[src/rtl/snake_dir_ctrl.sv]
// Synchronizes PS/2 key-release events into clk and turns them into direction, pause and restart, with a 2-deep turn queue.
// Latency detect->outputs SYNC_STAGES+2 cycles; no backpressure: turns arriving with a full queue are dropped.
module snake_dir_ctrl #(
  parameter int         SYNC_STAGES = 2,
  parameter logic [1:0] INIT_DIR    = 2'b11
) (
  input  logic       clk,
  input  logic       resetn,
  input  logic [7:0] keycode,
  input  logic       detect,
  input  logic       tick,
  output logic [1:0] dir,
  output logic       paused,
  output logic       restart,
  output logic       key_valid,
  output logic [1:0] q_count
);

  localparam logic [7:0] KC_W     = 8'h1D;
  localparam logic [7:0] KC_A     = 8'h1C;
  localparam logic [7:0] KC_S     = 8'h1B;
  localparam logic [7:0] KC_D     = 8'h23;
  localparam logic [7:0] KC_SPACE = 8'h29;
  localparam logic [7:0] KC_R     = 8'h2D;

  localparam logic [1:0] DIR_UP    = 2'b00;
  localparam logic [1:0] DIR_LEFT  = 2'b01;
  localparam logic [1:0] DIR_DOWN  = 2'b10;
  localparam logic [1:0] DIR_RIGHT = 2'b11;

  logic [SYNC_STAGES-1:0] sync_q;
  logic                   det_s;
  logic                   det_prev;
  logic                   ev;
  logic                   ev_r;
  logic [7:0]             kc_r;

  logic [1:0] q0, q1;
  logic [1:0] q0_n, q1_n, cnt_n, dir_n;
  logic       paused_n, restart_n, key_valid_n;

  logic       is_dir_key;
  logic [1:0] req;
  logic [1:0] ref_dir;
  logic       push, pop;

  assign det_s = sync_q[SYNC_STAGES-1];
  assign ev    = det_s & ~det_prev;

  always_ff @(posedge clk or negedge resetn) begin
    if (!resetn) begin
      sync_q   <= '0;
      det_prev <= 1'b0;
      ev_r     <= 1'b0;
      kc_r     <= 8'h00;
    end else begin
      sync_q   <= {sync_q[SYNC_STAGES-2:0], detect};
      det_prev <= det_s;
      ev_r     <= ev;
      if (ev) kc_r <= keycode;
    end
  end

  always_comb begin
    is_dir_key = 1'b1;
    req        = DIR_UP;
    case (kc_r)
      KC_W:    req = DIR_UP;
      KC_A:    req = DIR_LEFT;
      KC_S:    req = DIR_DOWN;
      KC_D:    req = DIR_RIGHT;
      default: is_dir_key = 1'b0;
    endcase
  end

  // New turns are checked against the newest queued entry, not the live direction.
  always_comb begin
    ref_dir = dir;
    if (q_count == 2'd2)      ref_dir = q1;
    else if (q_count == 2'd1) ref_dir = q0;
  end

  assign push = ev_r & is_dir_key & (req != ref_dir) &
                (req != (ref_dir ^ 2'b10)) & (q_count != 2'd2);
  assign pop  = tick & ~paused & (q_count != 2'd0);

  always_comb begin
    dir_n       = dir;
    paused_n    = paused;
    q0_n        = q0;
    q1_n        = q1;
    cnt_n       = q_count;
    key_valid_n = ev_r;
    restart_n   = ev_r & (kc_r == KC_R);

    if (restart_n) begin
      dir_n    = INIT_DIR;
      paused_n = 1'b0;
      cnt_n    = 2'd0;
    end else begin
      if (ev_r && kc_r == KC_SPACE) paused_n = ~paused;
      if (pop) dir_n = q0;
      // push and pop together is only possible with exactly one entry queued
      if (push && pop) begin
        q0_n = req;
      end else if (push) begin
        if (q_count == 2'd0) q0_n = req;
        else                 q1_n = req;
        cnt_n = q_count + 2'd1;
      end else if (pop) begin
        q0_n  = q1;
        cnt_n = q_count - 2'd1;
      end
    end
  end

  always_ff @(posedge clk or negedge resetn) begin
    if (!resetn) begin
      dir       <= INIT_DIR;
      paused    <= 1'b0;
      restart   <= 1'b0;
      key_valid <= 1'b0;
      q_count   <= 2'd0;
      q0        <= 2'b00;
      q1        <= 2'b00;
    end else begin
      dir       <= dir_n;
      paused    <= paused_n;
      restart   <= restart_n;
      key_valid <= key_valid_n;
      q_count   <= cnt_n;
      q0        <= q0_n;
      q1        <= q1_n;
    end
  end

endmodule
[config.mk]
export PLATFORM = ihp-sg13g2
export DESIGN_NAME = snake_dir_ctrl
export DESIGN_NICKNAME = d
export VERILOG_FILES = /design/src/rtl/snake_dir_ctrl.sv
export SDC_FILE = /design/constraint.sdc
export NUM_CORES = 1
export LEC_CHECK = 0
export ABC_CLOCK_PERIOD_IN_PS = 1400
export BUFFER_PORTS_ARGS = -buffer_cell sg13g2_buf_4
export CELL_PAD_IN_SITES_DETAIL_PLACEMENT = 0
export CELL_PAD_IN_SITES_GLOBAL_PLACEMENT = 1
export CORE_UTILIZATION = 40
export DETAILED_ROUTE_END_ITERATION = 8
export GPL_ROUTABILITY_DRIVEN = 0
export PLACE_DENSITY = 0.81
export RECOVER_POWER = 50
export SLEW_MARGIN = 20
export SYNTH_ARGS = -nofsm -noshare
export SYNTH_HDL_FRONTEND = slang
export SYNTH_SLANG_ARGS = --single-unit
[constraint.sdc]
create_clock -name clk -period 1.4 [get_ports clk]
set_input_delay 0 -clock clk [delete_from_list [all_inputs] [get_ports clk]]
set_output_delay 0 -clock clk [all_outputs]
set_load 0.03 [all_outputs]
==> results, run 1 <==
- The standard cell area after detailed placement is between 0.002 and 0.0025 mm^2.
- Summing all flip-flop and latch instances after layout gives 0.00114 mm^2.
- The floorplan die area is 0.0112 mm^2.
- The first detailed-routing pass took 4 iterations.
- The number of buffers and inverters on the critical path is 1.
- The design received a total of 0 well taps at floorplan.
- In this run the core area contains 18 standard-cell rows.
- The number of buffers on the longest clock path is 2.
- The via count of the first global-routing pass is 867.
- For this design, the slowest cell found on the critical path is or4_1.
- The number of clock sinks is 23.
- The critical path goes through or2_2 -> or4_1 -> and4_1 -> nor4_2 -> buf_8 -> mux2_1 -> nand2b_1 -> o21ai_1.
- Between clock sinks in the finished design, the worst skew comes to between 2 and 2.5 ps.
- The tightest min-delay check is of the input port to flip-flop type.
- The estimated wirelength of the detail-placed design is about 2.6 mm.
- Sequential cells were found to cover between 50% and 60% of the synthesized design area.
- The remaining antenna violation count is 0.
- The final number of max-transition violations is 0.
- The final route contains around 850 vias.
- The sum of overflow across all layers after global routing is 0.
- Sorting the synthesized cells by area gives the leading types as dfrbpq_1, mux2_1, nor2_1.
- Data on the critical path arrives at its endpoint at ~1400 ps.
- The count of inserted antenna diode cells is 0.
- In the routed design, unresolved DRC markers number 0.
- The clock root buffer is buf_4.
- The peak per-stage delay on the critical path is 220 ps.
- The fraction of the cycle the final worst path needs is a little over nine tenths.
- The fraction of post-synthesis cell area in the top cell type by area is 55.8%.
- Setup violations remaining at the end of the flow were counted as 0.
- The XOR/XNOR share of the synthesized area is less than 1%.
- STA classifies the critical path endpoint as a flip-flop.
- The total count of hold-check failures in the final report is 0.
- After detailed routing, the total wire length is 3.30 mm.
- The count of yosys warnings during synthesis is 1.
- The pin count of the biggest net entering global routing is 9.
- The total of flip-flops plus latches after synthesis is 23.
- After clock tree synthesis, the clock-pin slew on the worst setup and hold paths is ~40 ps.
- In this run the tightest slew margin relative to its limit is approximately 91%.
- The routed design could run at a clock period as short as between 1000 and 1500 ps.
- Multiplexer cells account for a little over an eighth of the synthesized area.
- After filler insertion, the fill cell instance count of the layout stands at 260.
- In the final layout, the multi-input gates occupy around 900 um^2.
- The required time reported for the critical path endpoint is between 1000 and 1500 ps.
- The I/O pin total is 19.
- By area, the combinational part of the netlist is dominated by simple AND/OR/NAND/NOR gates.
- The synthesized netlist occupies a cell area of ~0.002 mm^2.
- Static timing analysis puts the maximum clock frequency at about 0.75 GHz.
- The number of standard cells after synthesis is approximately 110.
- The number of distinct library cells after synthesis is 23.
- The worst supply voltage drop on vdd is around 0.0031 V.
- The largest driver fanout on the critical path is 7.
- In this run the tool buffered the top-level ports with 18 buffer cells.
- The floorplan step defined a core boundary enclosing ~0.0048 mm^2.
- For this run, the post-layout net count is approximately 170.
- The run finished with clean final reports.
- The number of clock buffers inserted by TritonCTS is 5.
- The number of nets in the synthesized netlist is between 100 and 150.
- From bottom edge to top edge, the die measures ~110 um.
- The launching element type of the critical path is a flip-flop.
- The max-fanout violation count was 0.
- The finished cells cover 0.00269 mm^2.
- The CTS tree is done.
- For the pin with the worst max-slew slack, the measured transition is 218 ps.
- The total global routing track utilization is under 10%.
- The setup path with the least slack is of type flip-flop to flip-flop.
- Once the floorplan was initialized, standard cells occupied around 42% of the core.
- For this design the ratio of total power to cell area is just over 600 mW/mm^2.
- The share of cells above drive strength 1 is between 20% and 30%.
- The number of antenna violations at the first check in global routing came to 0.
- Of all cell types, the one taking the most synthesized area is dfrbpq_1.
- Dividing the detail-routed wire length by the instance count gives about 21 um.
- In this run the number of H-tree levels came out at 2.
- The synthesized-area fraction occupied by ao, oa, aoi and oai cells is around 6.6%.
- Using the TritonRoute via totals, the vias-per-cell ratio works out to 5.51.
- The synthesized netlist devotes about 22% of its cell area to simple gates.
- Hold is met by 11.6 ps.
- Compared with the post-synthesis result, the final layout area differs by 33.2%.
- The floorplan die width is 106 um.
- The total negative slack is 0 ps.
- In this run, the number of DRC markers left after iteration 0 of detailed routing was 26.
- Setup repair after global routing could not meet its margin everywhere.
- The analysis attributes to cell leakage a power of around 0.15 uW.
- The tool flagged a number of max-cap violations equal to 0.
- The cell type group with the largest total delay on the critical path is simple AND/OR/NAND/NOR gates.
- The later pin in the worst-skew pair is clocked with a latency of 190 ps.
- A synthesized cell averages a little under 20 um^2.
- The first global-routing pass estimated ~5.3 mm of wire.
path summary, 6_finish.rpt:
path	depth (start not counted)	to	startpoint	slack [ps]
worst min-delay path	2	kc_r[6]$_DFFE_PN0P_	keycode[6]	10
worst max-delay path	8	q_count[0]$_DFFE_PN0P_	kc_r[7]$_DFFE_PN0P_	60
worst max register to register	8	q_count[0]$_DFFE_PN0P_	kc_r[7]$_DFFE_PN0P_	60
max in group asynchronous	2	restart$_DFF_PN0_	resetn	1010
min in group asynchronous	1	q1[1]$_DFFE_PN0P_	resetn	110
worst min register to register	0	sync_q[1]$_DFF_PN0_	sync_q[0]$_DFF_PN0_	200
final cells by class:
cell class	instances	share of cell area, %
Timing Repair Buffer	46	20.9
Multi-Input combinational cell	77	33.3
Clock buffer	5	2.70
Sequential cell	23	42.3
Clock inverter	1	0.202
Inverter	3	0.607
cells in the mapped netlist:
cell type	count
and4_1	2
mux2_1	15
a22oi_1	3
xnor2_1	1
nor3_1	2
a21oi_1	7
nand2_1	5
nor4_1	1
and2_1	1
or2_1	2
or4_1	2
or3_1	1
nor2_1	12
and3_1	1
dfrbpq_1	23
nor4_2	1
nand2b_1	9
nand3b_1	1
nor2b_1	5
o21ai_1	4
nand3_1	2
inv_1	3
buf_1	2
kinds of logic after synthesis:
logic type | count (synthesis)
flops | 23
mux | 15
xor+xnor | 1
compound gates | 14
simple gates | 47
buf+inv | 5
stage by stage:
stage	power (uW)	setup WS, ps	utilization [%]	cells
after global routing	1750	-28.5	56.0	155
after global placement	1360	77.7	49.9	136
final	1670	61.7	56.0	155
after detailed placement	1370	46.4	49.9	136
after CTS	1650	46.7	53.6	148
after floorplan	1240	12.6	-	105
cell usage in the layout, fill, tap and decap left out, types with 2 or more instances in the layout:
cell type / n
buf_4: 22
buf_1: 19
dfrbpq_1: 17
mux2_1: 15
nor2_1: 12
nand2b_1: 9
dlygate4sd3_1: 8
dfrbpq_2: 6
nand2_1: 5
a21oi_1: 5
inv_1: 4
nor2b_1: 4
o21ai_1: 4
a22oi_1: 3
and4_1: 2
nor4_2: 2
a21oi_2: 2
or4_1: 2
nand3_1: 2
buf_8: 2
layer usage:
layer	wire (um)	part of all wire (%)	GRT usage, %
Metal2	1980	60	11.9
Metal4	9	0.27	0
Metal5	0	0	0
Metal3	1310	40	6.69
sequential cells by signal, indices dropped and copies added (netlist names):
name	count
kc_r	8
dir	2
q0	2
q1	2
q_count	2
sync_q	2
det_prev	1
ev_r	1
key_valid	1
paused	1
restart	1
power breakdown:
part           switching (uW)  internal (uW)
clock network             136            134
logic                     174            183
registers                46.4            996
repair_timing:
item,CTS,global route
setup endpoints to repair,0,6
hold buffers,6,2
endpoints found under the hold margin,6,2
setup buffers,0,5
resized for setup,0,12
Note: power is estimated with default switching activity, not from simulation.
==> inputs of run 2 (changes only) <==
--- a/config.mk
+++ b/config.mk
@@ -14,6 +14,7 @@
 export GPL_ROUTABILITY_DRIVEN = 0
 export PLACE_DENSITY = 0.81
 export RECOVER_POWER = 50
+export SETUP_SLACK_MARGIN = 0.4
 export SLEW_MARGIN = 20
 export SYNTH_ARGS = -nofsm -noshare
 export SYNTH_HDL_FRONTEND = slang
==> run 2 against run 1 <==
Net effect:
- count of clock-buffer cells in the layout grew 2
- first-iteration DRC count rose by 100%
- setup slack got worse by 3.3 ps
- total power increased by 1.2%
- clock skew grew 7.8 ps
- maximum frequency fell by 0.24%
- largest cell class unchanged
==> results, run 2 (synthesis gave the netlist of run 1 again) <==
- The largest driver fanout on the critical path is 7 (unchanged).
- Setup repair after global routing missed its margin: yes (unchanged).
- The initial core utilization is 42.1% (unchanged).
- The number of buffers added on ports came to 18 (unchanged).
- The floorplan die width is 106 um (unchanged).
- The final net count is 178 (was 168).
- The layout overhead on the synthesized area is 35.8% (was 33.2%).
- The number of clock sinks came to 23 (unchanged).
- Run status: finished, final reports clean (unchanged).
- The number of vias after detailed routing came to 883 (was 854).
- The sink of the worst hold path is kc_r[0]$_DFFE_PN0P_ (was kc_r[6]$_DFFE_PN0P_).
- The terminus of the critical flop-to-flop path is q_count[1]$_DFFE_PN0P_ (was q_count[0]$_DFFE_PN0P_).
- The critical path class is flip-flop to flip-flop (unchanged).
- The max-fanout violation count was 0 (unchanged).
- The number of antenna violations at the first check in global routing was 0 (unchanged).
- The startpoint of the lowest-slack register-to-register path is kc_r[6]$_DFFE_PN0P_ (was kc_r[7]$_DFFE_PN0P_).
- The post-detailed-route via-to-cell ratio was 5.29 (was 5.51).
- The clock root buffer is buf_4 (unchanged).
- The net switching power is 373 uW (was 356 uW).
- The total negative slack is 0 ps (unchanged).
- The number of endpoints failing setup at the final stage was 0 (unchanged).
- The global-route wire length before repair was 5.37 mm (was 5.35 mm).
- The die height is 106 um (unchanged).
- The number of clock buffers inserted by TritonCTS is 5 (unchanged).
- The tapcell count is 0 (unchanged).
- The required time reported for the critical path endpoint is 1470 ps (about the same).
- The most common cell after layout, fill and taps aside is buf_1 (was buf_4).
- The routed wire length on Metal3 was 1.30 mm (was 1.31 mm).
- The sum of overflow across all layers after global routing was 0 (unchanged).
- The register ranked first by flip-flop count is kc_r (unchanged).
- The length of routed wiring on Metal2 is 2.18 mm (was 1.98 mm).
- The remaining antenna violation count was 0 (unchanged).
- The number of max-cap violations is 0 (unchanged).
- The number of standard-cell rows in the floorplan was 18 (unchanged).
- The count of inserted antenna diode cells is 0 (unchanged).
- The worst min-delay path startpoint is keycode[0] (was keycode[6]).
- The wire length per cell is 21.3 um (about the same).
- The worst supply voltage drop on vdd is 0.00364 V (was 0.00314 V).
- The share of cells above drive strength 1 was 22.2% (was 23.9%).
- The via count of the first global-routing pass is 921 (was 867).
- The estimated wirelength of the detail-placed design is 2.53 mm (was 2.56 mm).
- The worst min-delay path class is input port to flip-flop (unchanged).
- The endpoint kind of the worst setup timing path is a flip-flop (unchanged).
- The clock power share is 17.3% (was 16.1%).
- The final number of max-transition violations came to 0 (unchanged).
- The fraction of the cycle the final worst path needs is 95.8% (was 95.6%).
- The total count of hold-check failures in the final report came to 0 (unchanged).
- The relative max-transition margin was 90.7% (was 91.3%).
- The clock period minus final worst setup slack is 1340 ps (about the same).
- The number of optimization iterations in the first detailed-route pass was 4 (unchanged).
- The slew at the pin closest to its max-slew limit is 234 ps (was 218 ps).
- The sum of Metal4 wire segment lengths after detailed routing is 81 um (was 9 um).
- The CTS tree is done (unchanged).
- The total global routing track utilization was 4.49% (unchanged).
- The clock skew after layout is 10.3 ps (was 2.48 ps).
- The ratio of total power to cell area is 615 mW/mm^2 (was 620 mW/mm^2).
- The I/O pin total came to 19 (unchanged).
- The count of H-tree levels built during CTS was 2 (unchanged).
- The worst hold path cell count was 2 (unchanged).
- The source-to-sink clock delay at the later pin of the worst-skew pair is 190 ps (about the same).
- The sequential share of power is 61.8% (was 62.5%).
- The cell depth of the worst flop-to-flop path is 8 (unchanged).
- The leakage power figure is 0.147 uW (was 0.150 uW).
- The floorplan die area is 0.0112 mm^2 (unchanged).
- The data arrival time of the worst path was 1420 ps (was 1400 ps).
- The residual DRC count is 0 (unchanged).
- The pin count of the biggest net entering global routing is 9 (unchanged).
- The area of the core is 0.00480 mm^2 (unchanged).
- The internal power consumption was 1320 uW (was 1310 uW).
- The post-layout total power came to 1690 uW (was 1670 uW).
- Commonest non-fill, non-tap cells in the layout: buf_1, buf_4, dfrbpq_1 (was buf_4, buf_1, dfrbpq_1).
- The combinational share of power is 20.9% (was 21.4%).
- The maximum clock rate came to 0.745 GHz (was 0.747 GHz).
- The switching share of total power is 22.1% (was 21.3%).
- The reg2reg setup slack was 60 ps (about the same).
- The number of flip-flops under the largest register name is 8 (unchanged).
- The number of buffers on the longest clock path is 2 (unchanged).
- The launching element type of the critical path is a flip-flop (unchanged).
- The CTS clock-pin slew for the worst setup and hold paths is 40 ps (about the same).
- The final routed wirelength across all metal layers is 3.56 mm (was 3.30 mm).
- The detailed router's first-iteration violation count is 53 (was 26).
## run 2: cell count changes in the layout (fill, tap and decap cells not counted), sizes merged
cell / delta
buf: +11
dlygate4sd2: +1
## run 2: repair_timing
action / 4_1_cts / 5_1_grt
resized for setup: 2 / 12
endpoints found under the setup margin: 6 / 10
pin swaps: 4 / 5
endpoints found under the hold margin: 6 / 2
cloned: 0 / 0
hold buffers: 6 / 2
setup buffers: 9 / 8
## run 2: how the worst max path moves through the flow
stage                        startpoint                      to  slack [ps]  cells past startpoint
floorplan           kc_r[6]$_DFFE_PN0P_  q_count[1]$_DFFE_PN0P_          30                      7
global placement    kc_r[6]$_DFFE_PN0P_  q_count[1]$_DFFE_PN0P_          70                      8
detailed placement  kc_r[1]$_DFFE_PN0P_  q_count[1]$_DFFE_PN0P_          20                      8
CTS                 kc_r[5]$_DFFE_PN0P_  q_count[1]$_DFFE_PN0P_          90                      9
global route        kc_r[4]$_DFFE_PN0P_  q_count[1]$_DFFE_PN0P_           1                      8
finish              kc_r[6]$_DFFE_PN0P_  q_count[1]$_DFFE_PN0P_          60                      8
## run 2: layer usage
layer	share of wire (%)	vias up	global-route usage, %
Metal2	61	356	12.1
Metal4	2.3	0	0
Metal3	36	15	6.59
Metal1	-	512	-
Metal5	0	-	0
## run 2: power groups by stage
stage | sequential, uW | combinational [uW] | clock [uW]
3_5_place_dp | 1050 | 324 | 0
4_1_cts | 1040 | 351 | 298
2_1_floorplan | 1060 | 187 | 0
5_1_grt | 1050 | 389 | 319
3_3_place_gp | 1050 | 318 | 0
6_report | 1040 | 353 | 293
## run 2: stage by stage
step           instance area [um^2]  util [%]  worst slack (ps)  instances  hold WS [ps]
6_report                       2740      57.1              58.4        167          5.53
5_1_grt                        2740      57.1              1.30        167          5.19
4_1_cts                        2650      55.3              92.7        157        0.0627
3_5_place_dp                   2390      49.7              21.0        134          92.6
3_3_place_gp                   2390      49.7              68.9        134          92.5
2_1_floorplan                  2030         -              31.6        105          32.2
## run 2: worst max-delay path, stage by stage (launching register included)
cell and delay [ps]:
dfrbpq_1 180, or2_2 160, or4_1 200, and4_1 100, nor4_2 170, buf_8 120
mux2_1 170, a21oi_2 70, o21ai_1 50
## run 2: final cells by class
cell class,count,area [um^2]
fill,255,2060
sequential,23,1140
multi-input combinational,77,907
timing repair buffer,56,588
clock buffer,7,87.1
inverter,3,16.3
clock inverter,1,5.44
==> inputs of run 3 (changes only) <==
--- a/config.mk
+++ b/config.mk
@@ -5,11 +5,13 @@
 export SDC_FILE = /design/constraint.sdc
 export NUM_CORES = 1
 export LEC_CHECK = 0
-export ABC_CLOCK_PERIOD_IN_PS = 1400
+export ABC_CLOCK_PERIOD_IN_PS = 1180
 export BUFFER_PORTS_ARGS = -buffer_cell sg13g2_buf_4
 export CELL_PAD_IN_SITES_DETAIL_PLACEMENT = 0
 export CELL_PAD_IN_SITES_GLOBAL_PLACEMENT = 1
+export CORE_MARGIN = 25
 export CORE_UTILIZATION = 40
+export CTS_BUF_LIST = sg13g2_buf_8
 export DETAILED_ROUTE_END_ITERATION = 8
 export GPL_ROUTABILITY_DRIVEN = 0
 export PLACE_DENSITY = 0.81
==> constraint.sdc (replaced) <==
create_clock -name clk -period 1.18 [get_ports clk]
set_input_delay 0 -clock clk [delete_from_list [all_inputs] [get_ports clk]]
set_output_delay 0 -clock clk [all_outputs]
set_load 0.03 [all_outputs]
==> run 3 against run 2 <==
Net effect:
- the run now ends with negative setup slack unresolved
- clock skew decreased by 6.8 ps
- final area grew 5.8%
- setup slack lost 210 ps
- wire length grew 14%
- critical path type unchanged
- largest power group unchanged
==> results, run 3 (synthesis gave the netlist of run 1 again) <==
- The global-route track usage on Metal2 is 10.8% (was 12.1%).
- The number of standard-cell rows in the floorplan is 18 (unchanged).
- The global-route Metal3 utilization is 5.61% (was 6.59%).
- The number of clock sinks came to 23 (unchanged).
- The worst min-delay path class was input port to flip-flop (unchanged).
- The share of cells above drive strength 1 is 30.6% (was 22.2%).
- The tapcell count is 0 (unchanged).
- The leakage power figure is 0.141 uW (was 0.147 uW).
- The CTS clock-pin slew for the worst setup and hold paths is 30 ps (was 40 ps).
- The CTS tree is done (unchanged).
- The source-to-sink clock delay at the later pin of the worst-skew pair was 140 ps (was 190 ps).
- The global routing's busiest layer is Metal2 (unchanged).
- The initial core utilization is 42.1% (unchanged).
- The slew at the pin closest to its max-slew limit is 237 ps (was 234 ps).
- The number of clock buffers inserted by TritonCTS is 5 (unchanged).
- The final routed wirelength across all metal layers is 4.07 mm (was 3.56 mm).
- The floorplan die width is 121 um (was 106 um).
- The number of endpoints failing setup at the final stage is 6 (was 0).
- The largest driver fanout on the critical path came to 7 (unchanged).
- The number of buffers on the longest clock path is 2 (unchanged).
- The total count of hold-check failures in the final report is 0 (unchanged).
- The required time reported for the critical path endpoint came to 1210 ps (was 1470 ps).
- The global-route wire length before repair is 6.22 mm (was 5.37 mm).
- The via count of the first global-routing pass is 1026 (was 921).
- The endpoint kind of the worst setup timing path is a flip-flop (unchanged).
- The final net count was 191 (was 178).
- The fraction of the cycle the final worst path needs is 113% (was 95.8%).
- The I/O pin total is 19 (unchanged).
- The number of max-cap violations is 0 (unchanged).
- The clock root buffer is buf_8 (was buf_4).
- The post-detailed-route via-to-cell ratio came to 5.42 (was 5.29).
- The area of the core was 0.00480 mm^2 (unchanged).
- The count of inserted antenna diode cells came to 0 (unchanged).
- The number of inserted filler cells in the final layout is 237 (was 255).
- The remaining antenna violation count is 0 (unchanged).
- The final critical-path setup slack is -150 ps (was 58.4 ps).
- The detailed router's first-iteration violation count is 80 (was 53).
- The wire length per cell came to 22.6 um (was 21.3 um).
- The ratio of total power to cell area is 785 mW/mm^2 (was 615 mW/mm^2).
- The pin count of the biggest net entering global routing came to 9 (unchanged).
- The Metal4 track demand over resource in global routing is 0% (unchanged).
- The most common cell after layout, fill and taps aside is buf_1 (unchanged).
- The residual DRC count came to 0 (unchanged).
- The layout overhead on the synthesized area was 43.7% (was 35.8%).
- Run status: finished, violations left (was finished, final reports clean).
- The die height is 121 um (was 106 um).
- The data arrival time of the worst path was 1360 ps (was 1420 ps).
- Setup repair after global routing missed its margin: yes (unchanged).
- The final design area excluding fillers is 0.00290 mm^2 (was 0.00274 mm^2).
- The number of antenna violations at the first check in global routing is 0 (unchanged).
- The total global routing track utilization was 3.95% (was 4.49%).
- The clock skew after layout is 3.50 ps (was 10.3 ps).
- The final reports fail on negative setup slack.
- The estimated wirelength of the detail-placed design is 2.95 mm (was 2.53 mm).
- The number of flip-flops under the largest register name is 8 (unchanged).
- The relative max-transition margin is 90.6% (was 90.7%).
- The launching element type of the critical path is a flip-flop (unchanged).
- The number of buffers added on ports is 18 (unchanged).
- The worst supply voltage drop on vdd was 0.0111 V (was 0.00364 V).
- The final standard cell utilization of the core is 60.4% (was 57.1%).
- Commonest non-fill, non-tap cells in the layout: buf_1, buf_4, dfrbpq_1 (unchanged).
- The count of H-tree levels built during CTS is 2 (unchanged).
- The final number of max-transition violations is 0 (unchanged).
- The number of vias after detailed routing is 976 (was 883).
- The clock period minus final worst setup slack was 1330 ps (was 1340 ps).
- The number of optimization iterations in the first detailed-route pass is 4 (unchanged).
- The max-fanout violation count is 0 (unchanged).
- The standard cell area after detailed placement is 0.00258 mm^2 (was 0.00239 mm^2).
- The register ranked first by flip-flop count is kc_r (unchanged).
- The critical path class is flip-flop to flip-flop (unchanged).
- The floorplan die area came to 0.0147 mm^2 (was 0.0112 mm^2).
- The maximum clock rate is 0.752 GHz (was 0.745 GHz).
- The sum of overflow across all layers after global routing is 0 (unchanged).
[run 3: routing by layer]
| layer | routed length [um] | vias to the layer above |
|---|---|---|
| Metal4 | 102 | 0 |
| Metal3 | 1500 | 19 |
| Metal2 | 2470 | 417 |
| Metal5 | 0 | - |
| Metal1 | - | 540 |
[run 3: worst paths after layout]
check                                         end                start  slack [ps]  cells past startpoint
min in group asynchronous     sync_q[1]$_DFF_PN0_               resetn         120                      1
setup / recovery           q_count[1]$_DFFE_PN0P_  kc_r[2]$_DFFE_PN0P_        -150                      9
hold / removal                kc_r[3]$_DFFE_PN0P_           keycode[3]          10                      3
setup reg to reg           q_count[1]$_DFFE_PN0P_  kc_r[2]$_DFFE_PN0P_        -150                      9
max in group asynchronous       restart$_DFF_PN0_               resetn         760                      2
hold reg to reg               sync_q[1]$_DFF_PN0_  sync_q[0]$_DFF_PN0_         200                      0
[run 3: cell type report]
type | count | area (um^2) | area share (%)
flip-flops and latches | 23 | 1140 | 39.3
multi-input cells | 77 | 942 | 32.5
repair buffers | 69 | 670 | 23.1
clock buffers | 5 | 118 | 4.07
clock inverters | 3 | 16.3 | 0.563
inverters | 3 | 16.3 | 0.563
[run 3: critical path, stage by stage, from the launching register on]
cell and delay, ps:
dfrbpq_2 190, nand2b_2 120, buf_2 100, nor4_2 150
a21oi_2 70, nor4_2 170, buf_8 120, mux2_1 170
a21oi_2 60, o21ai_1 50
[run 3: what timing repair did]
| item | CTS | global route |
|---|---|---|
| pin swaps | 8 | 10 |
| hold buffers | 1 | 0 |
| setup buffers | 8 | 2 |
| gates resized for setup | 7 | 21 |
| endpoints found under the hold margin | 1 | 0 |
| endpoints found under the setup margin | 17 | 10 |
[run 3: power by group]
part | internal (uW) | switching (uW)
clock | 320 | 194
combinational | 266 | 266
sequential | 1190 | 43.6
[run 3: per-stage QoR]
stage	std cells	TNS, ps	setup WS, ps	hold slack [ps]	total power [uW]
4_1_cts	178	-659	-112	4.86	2240
5_1_grt	180	-1390	-232	9.68	2380
2_1_floorplan	105	-1050	-188	32.2	1470
6_report	180	-820	-150	11.1	2280
3_5_place_dp	161	-766	-146	92.0	1700
3_3_place_gp	161	-564	-111	92.6	1680
